==> src/rtl/audio_pkg.sv <==
// Shared audio constants and types for the I2S DAC path.
// Latency: n/a (declarations only).
// Backpressure: n/a.
package audio_pkg;

    localparam int DEF_SAMPLE_WIDTH       = 24;
    localparam int DEF_SLOT_BITS          = 32;
    localparam int DEF_BCLK_HALF          = 8;
    localparam int DEF_UNDERRUN_CNT_WIDTH = 16;
    localparam int DEF_FRAME_BITS         = 2 * DEF_SLOT_BITS;

    // LRCK level doubles as the channel code: 0 = left, 1 = right.
    typedef enum logic {
        CH_LEFT  = 1'b0,
        CH_RIGHT = 1'b1
    } channel_e;

    function automatic int frame_bits(input int slot_bits);
        return 2 * slot_bits;
    endfunction

endpackage

==> src/rtl/i2s_clk_gen.sv <==
// I2S bit/word clock generator: divides clk into BCLK, tracks frame bit position, drives LRCK.
// Latency: BCLK toggles every BCLK_HALF clks; first falling edge 2*BCLK_HALF clks after reset release.
// Backpressure: none, free-running.
// Ports: clk/reset (async active-low); i2s_bclk, i2s_lrck registered clocks;
//        fall_evt strobes in the clk before BCLK falls; bit_cnt_nxt is the frame bit that fall moves to.
module i2s_clk_gen
    import audio_pkg::*;
#(
    parameter int SLOT_BITS = DEF_SLOT_BITS,
    parameter int BCLK_HALF = DEF_BCLK_HALF,
    parameter int CNT_W     = $clog2(frame_bits(DEF_SLOT_BITS))
) (
    input  logic             clk,
    input  logic             reset,
    output logic             i2s_bclk,
    output logic             i2s_lrck,
    output logic             fall_evt,
    output logic [CNT_W-1:0] bit_cnt_nxt
);

    localparam int FRAME_BITS = frame_bits(SLOT_BITS);
    localparam int DIV_W      = $clog2(BCLK_HALF);

    logic [DIV_W-1:0] div_cnt;
    logic [CNT_W-1:0] bit_cnt;
    logic             div_wrap;

    assign div_wrap    = (div_cnt == DIV_W'(BCLK_HALF - 1));
    assign fall_evt    = div_wrap & i2s_bclk;
    assign bit_cnt_nxt = (bit_cnt == CNT_W'(FRAME_BITS - 1)) ? '0 : bit_cnt + CNT_W'(1);

    // bit_cnt starts at the last bit so the first fall wraps to 0 and loads a frame.
    always_ff @(posedge clk or negedge reset) begin
        if (!reset) begin
            div_cnt  <= '0;
            i2s_bclk <= 1'b0;
            bit_cnt  <= CNT_W'(FRAME_BITS - 1);
            i2s_lrck <= 1'b1;
        end else begin
            div_cnt <= div_wrap ? '0 : div_cnt + DIV_W'(1);
            if (div_wrap) begin
                i2s_bclk <= ~i2s_bclk;
            end
            if (fall_evt) begin
                bit_cnt  <= bit_cnt_nxt;
                i2s_lrck <= (bit_cnt_nxt >= CNT_W'(SLOT_BITS));
            end
        end
    end

endmodule

==> src/rtl/i2s_dac_serializer.sv <==
// Stereo sample to I2S serializer with a one-pair holding register and underrun tracking.
// Latency: pair held until next frame load; left MSB on i2s_dat one BCLK after LRCK falls.
// Backpressure: sample_ready low while holding is full; an empty holding register at frame load is an underrun.
// Ports: clk, reset (async active-low); sample_left/right/valid/ready handshake;
//        i2s_bclk/i2s_lrck/i2s_dat to DAC; frame_start/underrun pulses; underrun_cnt saturating.
// Build option: define I2S_LEFT_JUSTIFIED_EN to drop the one-BCLK data delay (left-justified format).
module i2s_dac_serializer
    import audio_pkg::*;
#(
    parameter int SAMPLE_WIDTH       = DEF_SAMPLE_WIDTH,
    parameter int SLOT_BITS          = DEF_SLOT_BITS,
    parameter int BCLK_HALF          = DEF_BCLK_HALF,
    parameter int UNDERRUN_CNT_WIDTH = DEF_UNDERRUN_CNT_WIDTH
) (
    input  logic                          clk,
    input  logic                          reset,
    input  logic [SAMPLE_WIDTH-1:0]       sample_left,
    input  logic [SAMPLE_WIDTH-1:0]       sample_right,
    input  logic                          sample_valid,
    output logic                          sample_ready,
    output logic                          i2s_bclk,
    output logic                          i2s_lrck,
    output logic                          i2s_dat,
    output logic                          frame_start,
    output logic                          underrun,
    output logic [UNDERRUN_CNT_WIDTH-1:0] underrun_cnt
);

    localparam int CNT_W = $clog2(frame_bits(SLOT_BITS));

    logic                    fall_evt;
    logic [CNT_W-1:0]        bit_cnt_nxt;
    logic [SAMPLE_WIDTH-1:0] holding_l, holding_r;
    logic                    holding_full;
    logic [SAMPLE_WIDTH-1:0] frame_l, frame_r;
    logic [SAMPLE_WIDTH-1:0] frame_l_nxt, frame_r_nxt;
    logic                    full_nxt;
    logic                    accept;
    logic                    load;
    int                      slot_pos;
    int                      bit_idx;
    channel_e                ch_sel;
    logic [SAMPLE_WIDTH-1:0] ch_word;
    logic                    dat_nxt;

    i2s_clk_gen #(
        .SLOT_BITS (SLOT_BITS),
        .BCLK_HALF (BCLK_HALF),
        .CNT_W     (CNT_W)
    ) u_clk_gen (
        .clk         (clk),
        .reset       (reset),
        .i2s_bclk    (i2s_bclk),
        .i2s_lrck    (i2s_lrck),
        .fall_evt    (fall_evt),
        .bit_cnt_nxt (bit_cnt_nxt)
    );

    assign accept = sample_valid & sample_ready;
    assign load   = fall_evt & (bit_cnt_nxt == '0);

    // Load empties holding first; an accept in the same cycle refills it, so a
    // pair arriving on an underrun edge waits for the following frame.
    always_comb begin
        frame_l_nxt = frame_l;
        frame_r_nxt = frame_r;
        full_nxt    = holding_full;
        if (load) begin
            frame_l_nxt = holding_full ? holding_l : '0;
            frame_r_nxt = holding_full ? holding_r : '0;
            full_nxt    = 1'b0;
        end
        if (accept) begin
            full_nxt = 1'b1;
        end
    end

    // Bit select uses the post-load frame and post-fall bit position so the
    // registered i2s_dat lines up with the BCLK edge that is about to happen.
    always_comb begin
        slot_pos = int'(bit_cnt_nxt);
        ch_sel   = CH_LEFT;
        if (slot_pos >= SLOT_BITS) begin
            slot_pos = slot_pos - SLOT_BITS;
            ch_sel   = CH_RIGHT;
        end
        ch_word = (ch_sel == CH_LEFT) ? frame_l_nxt : frame_r_nxt;
`ifdef I2S_LEFT_JUSTIFIED_EN
        bit_idx = SAMPLE_WIDTH - 1 - slot_pos;
`else
        bit_idx = SAMPLE_WIDTH - slot_pos;
`endif
        // Out-of-range index (slot 0 delay bit, or past the sample) yields 0.
        dat_nxt = 1'b0;
        for (int i = 0; i < SAMPLE_WIDTH; i++) begin
            if (i == bit_idx) begin
                dat_nxt = ch_word[i];
            end
        end
    end

    always_ff @(posedge clk or negedge reset) begin
        if (!reset) begin
            holding_l    <= '0;
            holding_r    <= '0;
            holding_full <= 1'b0;
            frame_l      <= '0;
            frame_r      <= '0;
            sample_ready <= 1'b0;
            i2s_dat      <= 1'b0;
            frame_start  <= 1'b0;
            underrun     <= 1'b0;
            underrun_cnt <= '0;
        end else begin
            holding_full <= full_nxt;
            sample_ready <= ~full_nxt;
            if (accept) begin
                holding_l <= sample_left;
                holding_r <= sample_right;
            end
            frame_l     <= frame_l_nxt;
            frame_r     <= frame_r_nxt;
            frame_start <= load;
            underrun    <= load & ~holding_full;
            if (load && !holding_full && !(&underrun_cnt)) begin
                underrun_cnt <= underrun_cnt + UNDERRUN_CNT_WIDTH'(1);
            end
            if (fall_evt) begin
                i2s_dat <= dat_nxt;
            end
        end
    end

endmodule

==> config.mk <==
export PLATFORM = ihp-sg13g2
export DESIGN_NAME = i2s_dac_serializer
export DESIGN_NICKNAME = d
export VERILOG_FILES = /design/src/rtl/audio_pkg.sv /design/src/rtl/i2s_clk_gen.sv /design/src/rtl/i2s_dac_serializer.sv
export SDC_FILE = /design/constraint.sdc
export NUM_CORES = 1
export LEC_CHECK = 0
export ABC_AREA = 1
export BUFFER_PORTS_ARGS = -buffer_cell sg13g2_buf_4
export CORE_MARGIN = 20
export CORE_UTILIZATION = 34
export CTS_CLUSTER_DIAMETER = 30
export CTS_CLUSTER_SIZE = 7
export DETAILED_ROUTE_END_ITERATION = 8
export SYNTH_ARGS = -nofsm -noshare
export SYNTH_HDL_FRONTEND = slang
export SYNTH_SLANG_ARGS = --single-unit
==> constraint.sdc <==
create_clock -name clk -period 4.05 [get_ports clk]
set_input_delay 0.405 -clock clk [delete_from_list [all_inputs] [get_ports clk]]
set_output_delay 0.405 -clock clk [all_outputs]
set_load 0.005 [all_outputs]
==> qor.txt, run 1 <==
status -> finished with violations
failing checks -> fanout limit
Seq/Total Area, Yosys -> 55.80%
ranking of synthesized cells by area -> dfrbpq_1, nand2_1, nand3_1
ys flop type -> dfrbpq_1
post-synth top area cell -> dfrbpq_1
Max Root-Sink Buffers -> 3
Root Buffer -> buf_8
R2R Setup Slk -> 1.52 ns
worst r2r src -> u_clk_gen.div_cnt[0]
share of cells above drive strength 1 -> 16.89%
FF+latch count, synth -> 127
top-count cell post-synth -> nand2_1
final wirelength -> 20.49 mm
Worst path top cell family by delay -> simple AND/OR/NAND/NOR gates
DRT antenna net count -> 0
setup_tns -> 0 ns
P&R area growth vs syn -> 23.81%
CP Capture Type -> register
Worst Tran Pin Value -> 0.3517 ns
port bufs -> 72
synth cell count leaders -> nand2_1, dfrbpq_1, nand3_1
Hold Startpoint -> sample_right[21]
cells after synthesis -> 656
cts bufs inserted -> 49
Critical Path RT -> 4.29 ns
Avg WL per Cell -> 25.46 microns
gr ovfl total -> 0
Detailed Place HPWL -> 15.81 mm
die area -> 48,880 sq um
DRT Metal2 WL -> 10.23 mm
Hold Path Depth -> 2
Clock Skew -> 0.01708 ns
max-fanout violation count -> 1
final worst slack -> 1.515 ns
Post-Route Utilization -> 43.05%
Post-Place Setup Slack -> 1.507 ns
Avg Inst Size Synth -> 17.00 sq um
unrepaired setup endpoints after global routing -> no
period utilization -> 62.58%
Worst Hold End -> holding_r[21]
Vias -> 4,725
CP max stage delay -> 0.30 ns
Total GRT Usage -> 5.883%
Hold Crit Class -> input port to register
critical-path cell list -> nand2_1 -> nor3_1 -> buf_1 -> buf_1 -> inv_1 -> nor3_1 -> buf_1 -> nand2b_1 -> nand3_1 -> nand3_1 -> nand2_1 -> nor2_1 -> nand2_1 -> nand2_1 -> nand2_1 -> nor2b_1 -> nor2b_1
Max-cap violations -> 0
final hold viol count -> 0
GP Congestion -> 0.5131
end of the worst register-to-register path -> i2s_dat
# hold bufs at CTS -> 0
Worst R2R Path Depth -> 17
critical-path maximum fanout -> 8
post-CTS sizing -> 0
min Tclk post-route -> 2.535 ns
Metal3 wire len -> 9.830 mm
worst skew pair latency -> 0.38 ns
die extent in y -> 221.1 microns
clock sinks -> 127
Synthesized Nets -> 707
CTS tree -> done
fmax -> 0.3945 GHz
Initial Utilization -> 34.77%
post-route cell area -> 13,800 sq um
Worst-path clk slew -> 0.02 ns
share of the synthesized area in the top cell type -> 55.80%
# IOs -> 73
Ant. Diodes -> 0
Vias/cell -> 5.870
crit path buf inv count -> 4
Most Frequent Cell on Critical Path -> nand2_1
Yosys cell types -> 25
# Post-CTS Setup Buffers -> 0
Crit Path Class -> register to register
fillcell total -> 1,964
Pre-antenna DRT Iters -> 4
Final Net Count -> 857
pins over their slew limit -> 0
antenna violations before repair -> 0
Cell Area, Synth -> 11,150 sq um
largest net degree at the start of global routing -> 17
placed cell area -> 12,290 sq um
# rows -> 47
CTS H-tree depth -> 5
initial drt markers -> 146
Final Power -> 4.351 mW
Die X -> 221.1 microns
Tapcells -> 0
Yosys warning count -> 1
first-pass GRT wire length -> 32.50 mm
DR WL Metal4 -> 436 microns
Slew HR -> 85.97%
vias in the first global route -> 5,034
Lkg Pwr -> 1232 nW
critical path arrival -> 2.78 ns
final setup fails -> 0
core area -> 32,060 sq um
drt drc -> 0
nature of the critical path startpoint -> register
Power per Cell Area -> 315.2 nW/um^2
Crit-path slowest cell -> nor3_1
maximum vdd drop -> 0.007126 V
-- registers in the layout, indices dropped and copies added, names as in the netlist --
signal,flops
underrun_cnt,16
u_clk_gen.bit_cnt,5
underrun,1
sample_ready,1
frame_start,1
holding_full,1
i2s_dat,1
frame_l,24
holding_l,24
frame_r,24
u_clk_gen.i2s_bclk,1
u_clk_gen.div_cnt,3
u_clk_gen.i2s_lrck,1
holding_r,24
-- metrics by stage --
stage,instances,hold slack (ns)
after floorplan,656,0.2460
after global placement,755,0.2613
after detailed placement,755,0.2642
after CTS,805,0.1944
after global routing,805,0.1664
final,805,0.2173
-- layout make-up --
class	instances	area, sq um	share of cell area, %
multi-input combinational	454	4362	31.60
sequential	127	6222	45.07
timing repair buffer	132	1481	10.73
clock buffer	49	1504	10.90
inverter	42	230.4	1.669
clock inverter	1	5.443	0.03943
-- cell usage in the layout, fill, tap and decap left out, types with 11 or more instances in the layout --
cell,n
nand2b_1,19
buf_1,60
nand3b_1,12
nand4_1,11
nand2_1,168
buf_16,16
nand3_1,97
nor2_1,30
buf_4,72
o21ai_1,13
inv_1,42
dfrbpq_1,127
buf_8,33
mux2_1,48
-- layer usage --
layer	GRT usage, %	part of all wire [%]	vias to the layer above
Metal1	-	-	2551
Metal2	13.96	50	2113
Metal3	9.903	48	61
Metal4	0.09999	2.1	0
Metal5	0	0	-
-- cell families (layout without fill, tap and decap cells) --
kind of cell	Yosys count	count (layout)	synth area share [%]
simple gates	371	371	27.88
flops	127	127	55.80
buf+inv	75	224	5.077
mux	48	48	7.811
compound gates	23	23	1.871
xor+xnor	12	12	1.562
-- where the power goes --
part           switching (mW)  total, mW  internal (mW)
sequential              0.103       2.28           2.18
combinational           0.170      0.438          0.269
clock                   0.461       1.63           1.17
total                   0.734       4.35           3.62
-- worst max path at each step --
| stage | start | endpoint | depth (start not counted) | slack, ns |
|---|---|---|---|---|
| 6_report | u_clk_gen.div_cnt[0] | i2s_dat | 17 | 1.52 |
| 5_1_grt | u_clk_gen.div_cnt[0] | i2s_dat | 17 | 1.19 |
| 4_1_cts | u_clk_gen.div_cnt[0] | i2s_dat | 17 | 1.48 |
| 3_5_place_dp | u_clk_gen.div_cnt[0] | i2s_dat | 17 | 1.51 |
| 3_3_place_gp | u_clk_gen.div_cnt[0] | i2s_dat | 17 | 1.43 |
| 2_1_floorplan | underrun_cnt[0] | underrun_cnt[5] | 15 | 2.50 |
Power figures use the tool's default switching activity.
==> run 2, diff against run 1 <==
==> constraint.sdc (replaced) <==
create_clock -name clk -period 2.5 [get_ports clk]
set_input_delay 0.25 -clock clk [delete_from_list [all_inputs] [get_ports clk]]
set_output_delay 0.25 -clock clk [all_outputs]
set_load 0.005 [all_outputs]
==> run 2 against run 1 <==
  * The run still ends with fanout limit unresolved
  * Non-clock buffer count is 2 higher
  * Sequential power is 62% higher
  * Die area stayed put
  * Critical path depth is 2 lower
  * Utilization is 0.056 points higher
  * Clock skew is 0.013 ns lower
  * Final cell count is 0.25% higher
  * Routed wire length is 1.8% higher
==> qor.txt, run 2 (synthesized netlist as in run 1, its figures left out) <==
status -> finished with violations
failing checks -> fanout limit
Vias/cell -> 5.875 (about the same)
final setup fails -> 0 (unchanged)
Final Net Count -> 859 (+0.23%)
initial drt markers -> 176 (+21%)
Initial Utilization -> 34.77% (unchanged)
Hold WS -> 0.07861 ns (-0.1387 ns)
Hold Startpoint -> sample_left[14]
core area -> 32,060 sq um (unchanged)
critical-path maximum fanout -> 8 (unchanged)
Critical Path RT -> 2.75 ns (-1.54 ns)
dpl cells -> 757 (+0.26%)
Crit Path Class -> register to register
CP Capture Type -> register
period utilization -> 82.05% (+19 points)
max-fanout violation count -> 1 (unchanged)
final worst slack -> 0.4486 ns (-1.067 ns)
R2R Setup Slk -> 0.45 ns (-1.07 ns)
Lkg Pwr -> 1238 nW (+0.45%)
end of the worst register-to-register path -> i2s_dat
Worst-path clk slew -> 0.03 ns (about the same)
fmax -> 0.4875 GHz (+24%)
Ant. Diodes -> 0 (unchanged)
Detailed Place HPWL -> 16.05 mm (+1.6%)
P&R area growth vs syn -> 23.97%
largest net degree at the start of global routing -> 17 (unchanged)
# Post-CTS Setup Buffers -> 0 (unchanged)
pins over their slew limit -> 0 (unchanged)
Vias -> 4,741 (+0.34%)
Worst R2R Path Depth -> 15 (-2)
post-route cell area -> 13,820 sq um (+0.13%)
CTS H-tree depth -> 5 (unchanged)
Clock Skew -> 0.004543 ns (-0.01254 ns)
final hold viol count -> 0 (unchanged)
Pre-antenna DRT Iters -> 4 (unchanged)
non-filler cells in the finished layout -> 807 (+0.25%)
gr ovfl total -> 0 (unchanged)
most frequent cells in the layout -> nand2_1, dfrbpq_1, nand3_1
Worst Hold End -> holding_l[14]
vias in the first global route -> 5,104 (+1.4%)
die area -> 48,880 sq um (unchanged)
Avg WL per Cell -> 25.86 microns (+1.6%)
final wirelength -> 20.87 mm (+1.8%)
Hold Crit Class -> input port to register
setup_tns -> 0 ns (unchanged)
Tapcells -> 0 (unchanged)
CTS tree -> done
antenna violations before repair -> 0 (unchanged)
post-CTS sizing -> 0 (unchanged)
Worst Tran Pin Value -> 0.3154 ns (-0.03629 ns)
nature of the critical path startpoint -> register
Hold Path Depth -> 2 (unchanged)
# rows -> 47 (unchanged)
first-pass GRT wire length -> 33.03 mm (+1.6%)
# IOs -> 73 (unchanged)
commonest non-fill, non-tap cell in the layout -> nand2_1
# hold bufs at CTS -> 0 (unchanged)
critical path arrival -> 2.30 ns (-0.48 ns)
Post-Route Utilization -> 43.11% (+0.056 points)
placed cell area -> 12,310 sq um (+0.15%)
worst r2r src -> u_clk_gen.div_cnt[0]
Power per Cell Area -> 509.7 nW/um^2 (+62%)
die extent in y -> 221.1 microns (unchanged)
unrepaired setup endpoints after global routing -> no
Post-Place Setup Slack -> 0.4696 ns (-1.038 ns)
cts bufs inserted -> 49 (unchanged)
min Tclk post-route -> 2.051 ns (-0.4832 ns)
port bufs -> 72 (unchanged)
Root Buffer -> buf_8
Final Power -> 7.045 mW (+62%)
share of cells above drive strength 1 -> 17.10% (+0.21 points)
Die X -> 221.1 microns (unchanged)
Slew HR -> 87.42% (+1.4 points)
worst skew pair latency -> 0.36 ns (-0.02 ns)
drt drc -> 0 (unchanged)
DRT antenna net count -> 0 (unchanged)
GP Congestion -> 0.5118 (-0.25%)
maximum vdd drop -> 0.009157 V (+29%)
Max Root-Sink Buffers -> 3 (unchanged)
Total GRT Usage -> 5.963% (+0.080 points)
Max-cap violations -> 0 (unchanged)
clock sinks -> 127 (unchanged)
[run 2: cell types whose count changed in the layout (fill, tap and decap cells not counted), sizes merged]
cell	before	now
buf	181	183
[run 2: final cells by class]
cell class                      instances  area, sq um
Fill cell                            1926        18240
Inverter                               42        230.4
Clock inverter                          1        5.443
Sequential cell                       127         6222
Clock buffer                           49         1504
Timing Repair Buffer                  134         1499
Multi-Input combinational cell        454         4362
[run 2: worst max-delay path by stage]
stage | startpoint | end | slack, ns | cells after the start
after floorplan | underrun_cnt[0] | underrun_cnt[5] | 0.95 | 15
after global placement | u_clk_gen.bit_cnt[0] | i2s_dat | 0.46 | 15
after detailed placement | u_clk_gen.div_cnt[0] | i2s_dat | 0.47 | 15
after CTS | u_clk_gen.div_cnt[0] | i2s_dat | 0.44 | 15
after global routing | u_clk_gen.div_cnt[0] | i2s_dat | 0.21 | 15
final | u_clk_gen.div_cnt[0] | i2s_dat | 0.45 | 15
[run 2: critical path, cell delays in order (launching register included)]
cell and delay (ns):
dfrbpq_1 0.20, nand2_1 0.11, nor3_1 0.28, buf_2 0.21, nand3_1 0.18, buf_1 0.20
buf_1 0.17, nand2_1 0.07, nand3_1 0.10, nand3_1 0.06, nand2_1 0.05, nor2_1 0.06
nand2_1 0.07, nand2_1 0.04, nor2b_1 0.10, nor2b_1 0.04
[run 2: routing by layer]
layer | track usage [%] | wire length, microns | share of wire [%] | vias to the layer above
Metal5 | 0 | 34 | 0.16 | -
Metal4 | 0 | 501 | 2.4 | 2
Metal1 | - | - | - | 2553
Metal2 | 14.02 | 10450 | 50 | 2100
Metal3 | 10.22 | 9880 | 47 | 86
[run 2: power by group]
| part | internal [mW] | total, mW | switching [mW] |
|---|---|---|---|
| clock network | 1.89 | 2.63 | 0.739 |
| registers | 3.53 | 3.70 | 0.168 |
| logic | 0.435 | 0.715 | 0.280 |
==> run 3, diff against run 2 <==
--- a/config.mk
+++ b/config.mk
@@ -5,7 +5,7 @@
 export SDC_FILE = /design/constraint.sdc
 export NUM_CORES = 1
 export LEC_CHECK = 0
-export ABC_AREA = 1
+export ABC_AREA = 0
 export BUFFER_PORTS_ARGS = -buffer_cell sg13g2_buf_4
 export CORE_MARGIN = 20
 export CORE_UTILIZATION = 34
==> constraint.sdc (replaced) <==
create_clock -name clk -period 1.75 [get_ports clk]
set_input_delay 0.175 -clock clk [delete_from_list [all_inputs] [get_ports clk]]
set_output_delay 0.175 -clock clk [all_outputs]
set_load 0.005 [all_outputs]
==> run 3 against run 2 <==
  * The flow still finishes with violations (fanout limit)
  * Hold slack got worse by 0.049 ns
  * Worst setup slack got worse by 0.27 ns
  * Sequential share of layout area fell by 1.4 points
  * Clock power rose by 44%
  * Sequential cell count did not move
  * Combinational power fell by 35%
  * Register-to-register slack got worse by 0.27 ns
  * Utilization rose by 3.2 points
  * Via count rose by 1.1%
  * Critical path type unchanged
  * Highest routed layer is now Metal4
==> qor.txt, run 3 <==
status -> finished with violations
failing checks -> fanout limit
CTS H-tree depth -> 5 (unchanged)
post-synth top area cell -> dfrbpq_1
min Tclk post-route -> 1.571 ns (-0.4803 ns)
antenna violations before repair -> 0 (unchanged)
unrepaired setup endpoints after global routing -> no
largest net degree at the start of global routing -> 17 (unchanged)
die extent in y -> 217.3 microns (-1.7%)
Metal3 wire len -> 9.668 mm (-2.1%)
highest metal used -> Metal4
nature of the critical path startpoint -> register
period utilization -> 89.77% (+7.7 points)
vias in the first global route -> 5,123 (+0.37%)
Hold Crit Class -> input port to async pin
CP Capture Type -> register
worst r2r src -> u_clk_gen.bit_cnt[1]
Reg area -> 6222 sq um (unchanged)
Critical Path RT -> 1.99 ns (-0.76 ns)
ys flop type -> dfrbpq_1
Final Power -> 8.839 mW (+25%)
Avg WL per Cell -> 27.94 microns (+8.0%)
cells after synthesis -> 563 (-14%)
Seq/Total Area, Yosys -> 58.20% (+2.4 points)
worst skew pair latency -> 0.37 ns (about the same)
area of the multi-input gates -> 3790 sq um (-13%)
pins over their slew limit -> 0 (unchanged)
share of the synthesized area in the top cell type -> 58.20% (+2.4 points)
FF+latch count, synth -> 127 (unchanged)
top-count cell post-synth -> dfrbpq_1
Yosys cell types -> 32 (+28%)
core area -> 30,800 sq um (-3.9%)
CTS tree -> done
Vias/cell -> 6.218 (+5.8%)
most frequent cells in the layout -> dfrbpq_1, buf_4, buf_1
commonest non-fill, non-tap cell in the layout -> dfrbpq_1
Avg Inst Size Synth -> 18.99 sq um (+12%)
Ant. Diodes -> 0 (unchanged)
max-fanout violation count -> 1 (unchanged)
Yosys warning count -> 1 (unchanged)
Max-cap violations -> 0 (unchanged)
# IOs -> 73 (unchanged)
Total GRT Usage -> 6.220% (+0.26 points)
drt drc -> 0 (unchanged)
fillcell total -> 1,707 (-11%)
die area -> 47,230 sq um (-3.4%)
Tapcells -> 0 (unchanged)
cts bufs inserted -> 49 (unchanged)
ranking of synthesized cells by area -> dfrbpq_1, mux2_1, nand3_1
clock sinks -> 127 (unchanged)
synth cell count leaders -> dfrbpq_1, nand3_1, o21ai_1
Initial Utilization -> 34.71% (-0.061 points)
port bufs -> 72 (unchanged)
fmax -> 0.6365 GHz (+31%)
DRT Metal2 WL -> 11.00 mm (+5.2%)
first-pass GRT wire length -> 34.26 mm (+3.7%)
Vias -> 4,794 (+1.1%)
Final Net Count -> 823 (-4.2%)
maximum vdd drop -> 0.007876 V (-14%)
Power per Cell Area -> 619.8 nW/um^2 (+22%)
Crit Path Class -> register to register
critical path arrival -> 1.81 ns (-0.49 ns)
setup_tns -> 0 ns (unchanged)
gr ovfl total -> 0 (unchanged)
Root Buffer -> buf_8
DRT antenna net count -> 0 (unchanged)
P&R area growth vs syn -> 33.40%
# rows -> 46 (-2.1%)
Clock Skew -> 0.008317 ns (+0.003774 ns)
Lkg Pwr -> 1161 nW (-6.2%)
Die X -> 217.3 microns (-1.7%)
Cell Area, Synth -> 10,690 sq um (-4.1%)
Worst Tran Pin Value -> 0.3906 ns (+0.07522 ns)
final hold viol count -> 0 (unchanged)
Detailed Place HPWL -> 15.99 mm (-0.39%)
DR WL Metal4 -> 875 microns (+75%)
crit path launch -> u_clk_gen.bit_cnt[1]
initial drt markers -> 205 (+16%)
critical-path maximum fanout -> 8 (unchanged)
Max Root-Sink Buffers -> 3 (unchanged)
share of cells above drive strength 1 -> 17.77% (+0.67 points)
final setup fails -> 0 (unchanged)
final wirelength -> 21.54 mm (+3.2%)
GP Congestion -> 0.5495 (+7.4%)
Synthesized Nets -> 614 (-13%)
Pre-antenna DRT Iters -> 4 (unchanged)
Worst-path clk slew -> 0.02 ns (about the same)
Slew HR -> 84.42% (-3.0 points)
[run 3: cell types whose count changed after synthesis, moves of 11 or more]
cell / previous run / this run
buf_1: 17 / 32
inv_1: 41 / 57
mux2_1: 48 / 59
nand2_1: 168 / 23
nand2b_1: 19 / 7
nand3_1: 97 / 62
o21ai_1: 13 / 62
[run 3: what timing repair did]
| item | 4_1_cts | 5_1_grt |
|---|---|---|
| endpoints found under the hold margin | 47 | 0 |
| setup endpoints to repair | 0 | 11 |
| hold buffers | 47 | 0 |
| setup buffers | 0 | 3 |
| gates resized for setup | 0 | 2 |
[run 3: logic make-up after synthesis]
logic type	synth area share (%)
AND/OR/NAND/NOR	14.68
flip-flops	58.20
buffers and inverters	6.382
AO/OA/AOI/OAI	7.737
multiplexers	10.01
XOR/XNOR	2.987
[run 3: layout make-up]
type | instances | area share, %
multi-input cells | 339 | 26.58
clock inverters | 1 | 0.03817
flip-flops and latches | 127 | 43.63
clock buffers | 49 | 10.55
inverters | 57 | 2.176
repair buffers | 198 | 17.04
[run 3: metrics by stage]
| stage | instance area (sq um) | hold slack, ns | setup slack (ns) | std cells | util (%) |
|---|---|---|---|---|---|
| floorplan | 10690 | 0.2720 | 0.3289 | 563 | - |
| global placement | 11960 | 0.2861 | 0.2249 | 671 | 38.82 |
| detailed placement | 11960 | 0.2915 | 0.1917 | 671 | 38.82 |
| CTS | 14230 | 0.01292 | 0.1384 | 768 | 46.21 |
| global route | 14260 | 0.01970 | 0.03203 | 771 | 46.31 |
| finish | 14260 | 0.02993 | 0.1789 | 771 | 46.31 |
[run 3: worst paths after layout]
kind / slack, ns / cells after the start / endpoint
worst max-delay path: 0.18 / 8 / i2s_dat
worst min-delay path: 0.03 / 1 / underrun
worst max register to register: 0.18 / 8 / i2s_dat
worst min register to register: 0.29 / 1 / underrun_cnt[9]
max in group asynchronous: 1.21 / 3 / frame_l[6]
min in group clk: 0.03 / 2 / holding_r[12]
[run 3: per-layer routing]
layer / up-vias / global-route usage (%)
Metal5: - / 0
Metal4: 0 / 0.2412
Metal1: 2455 / -
Metal2: 2190 / 15.27
Metal3: 149 / 9.979
[run 3: critical path: stages (launching register included)]
cell and delay, ns:
dfrbpq_1 0.26, buf_2 0.18, or2_1 0.19, nor3_1 0.11
nor2_1 0.08, a22oi_1 0.08, or4_1 0.23, nor4_1 0.23
a22oi_1 0.09
[run 3: power by group]
part / total (mW) / switching, mW / internal (mW)
Sequential: 4.60 / 0.164 / 4.43
Clock: 3.78 / 1.07 / 2.71
Combinational: 0.465 / 0.143 / 0.322
Total: 8.84 / 1.38 / 7.46
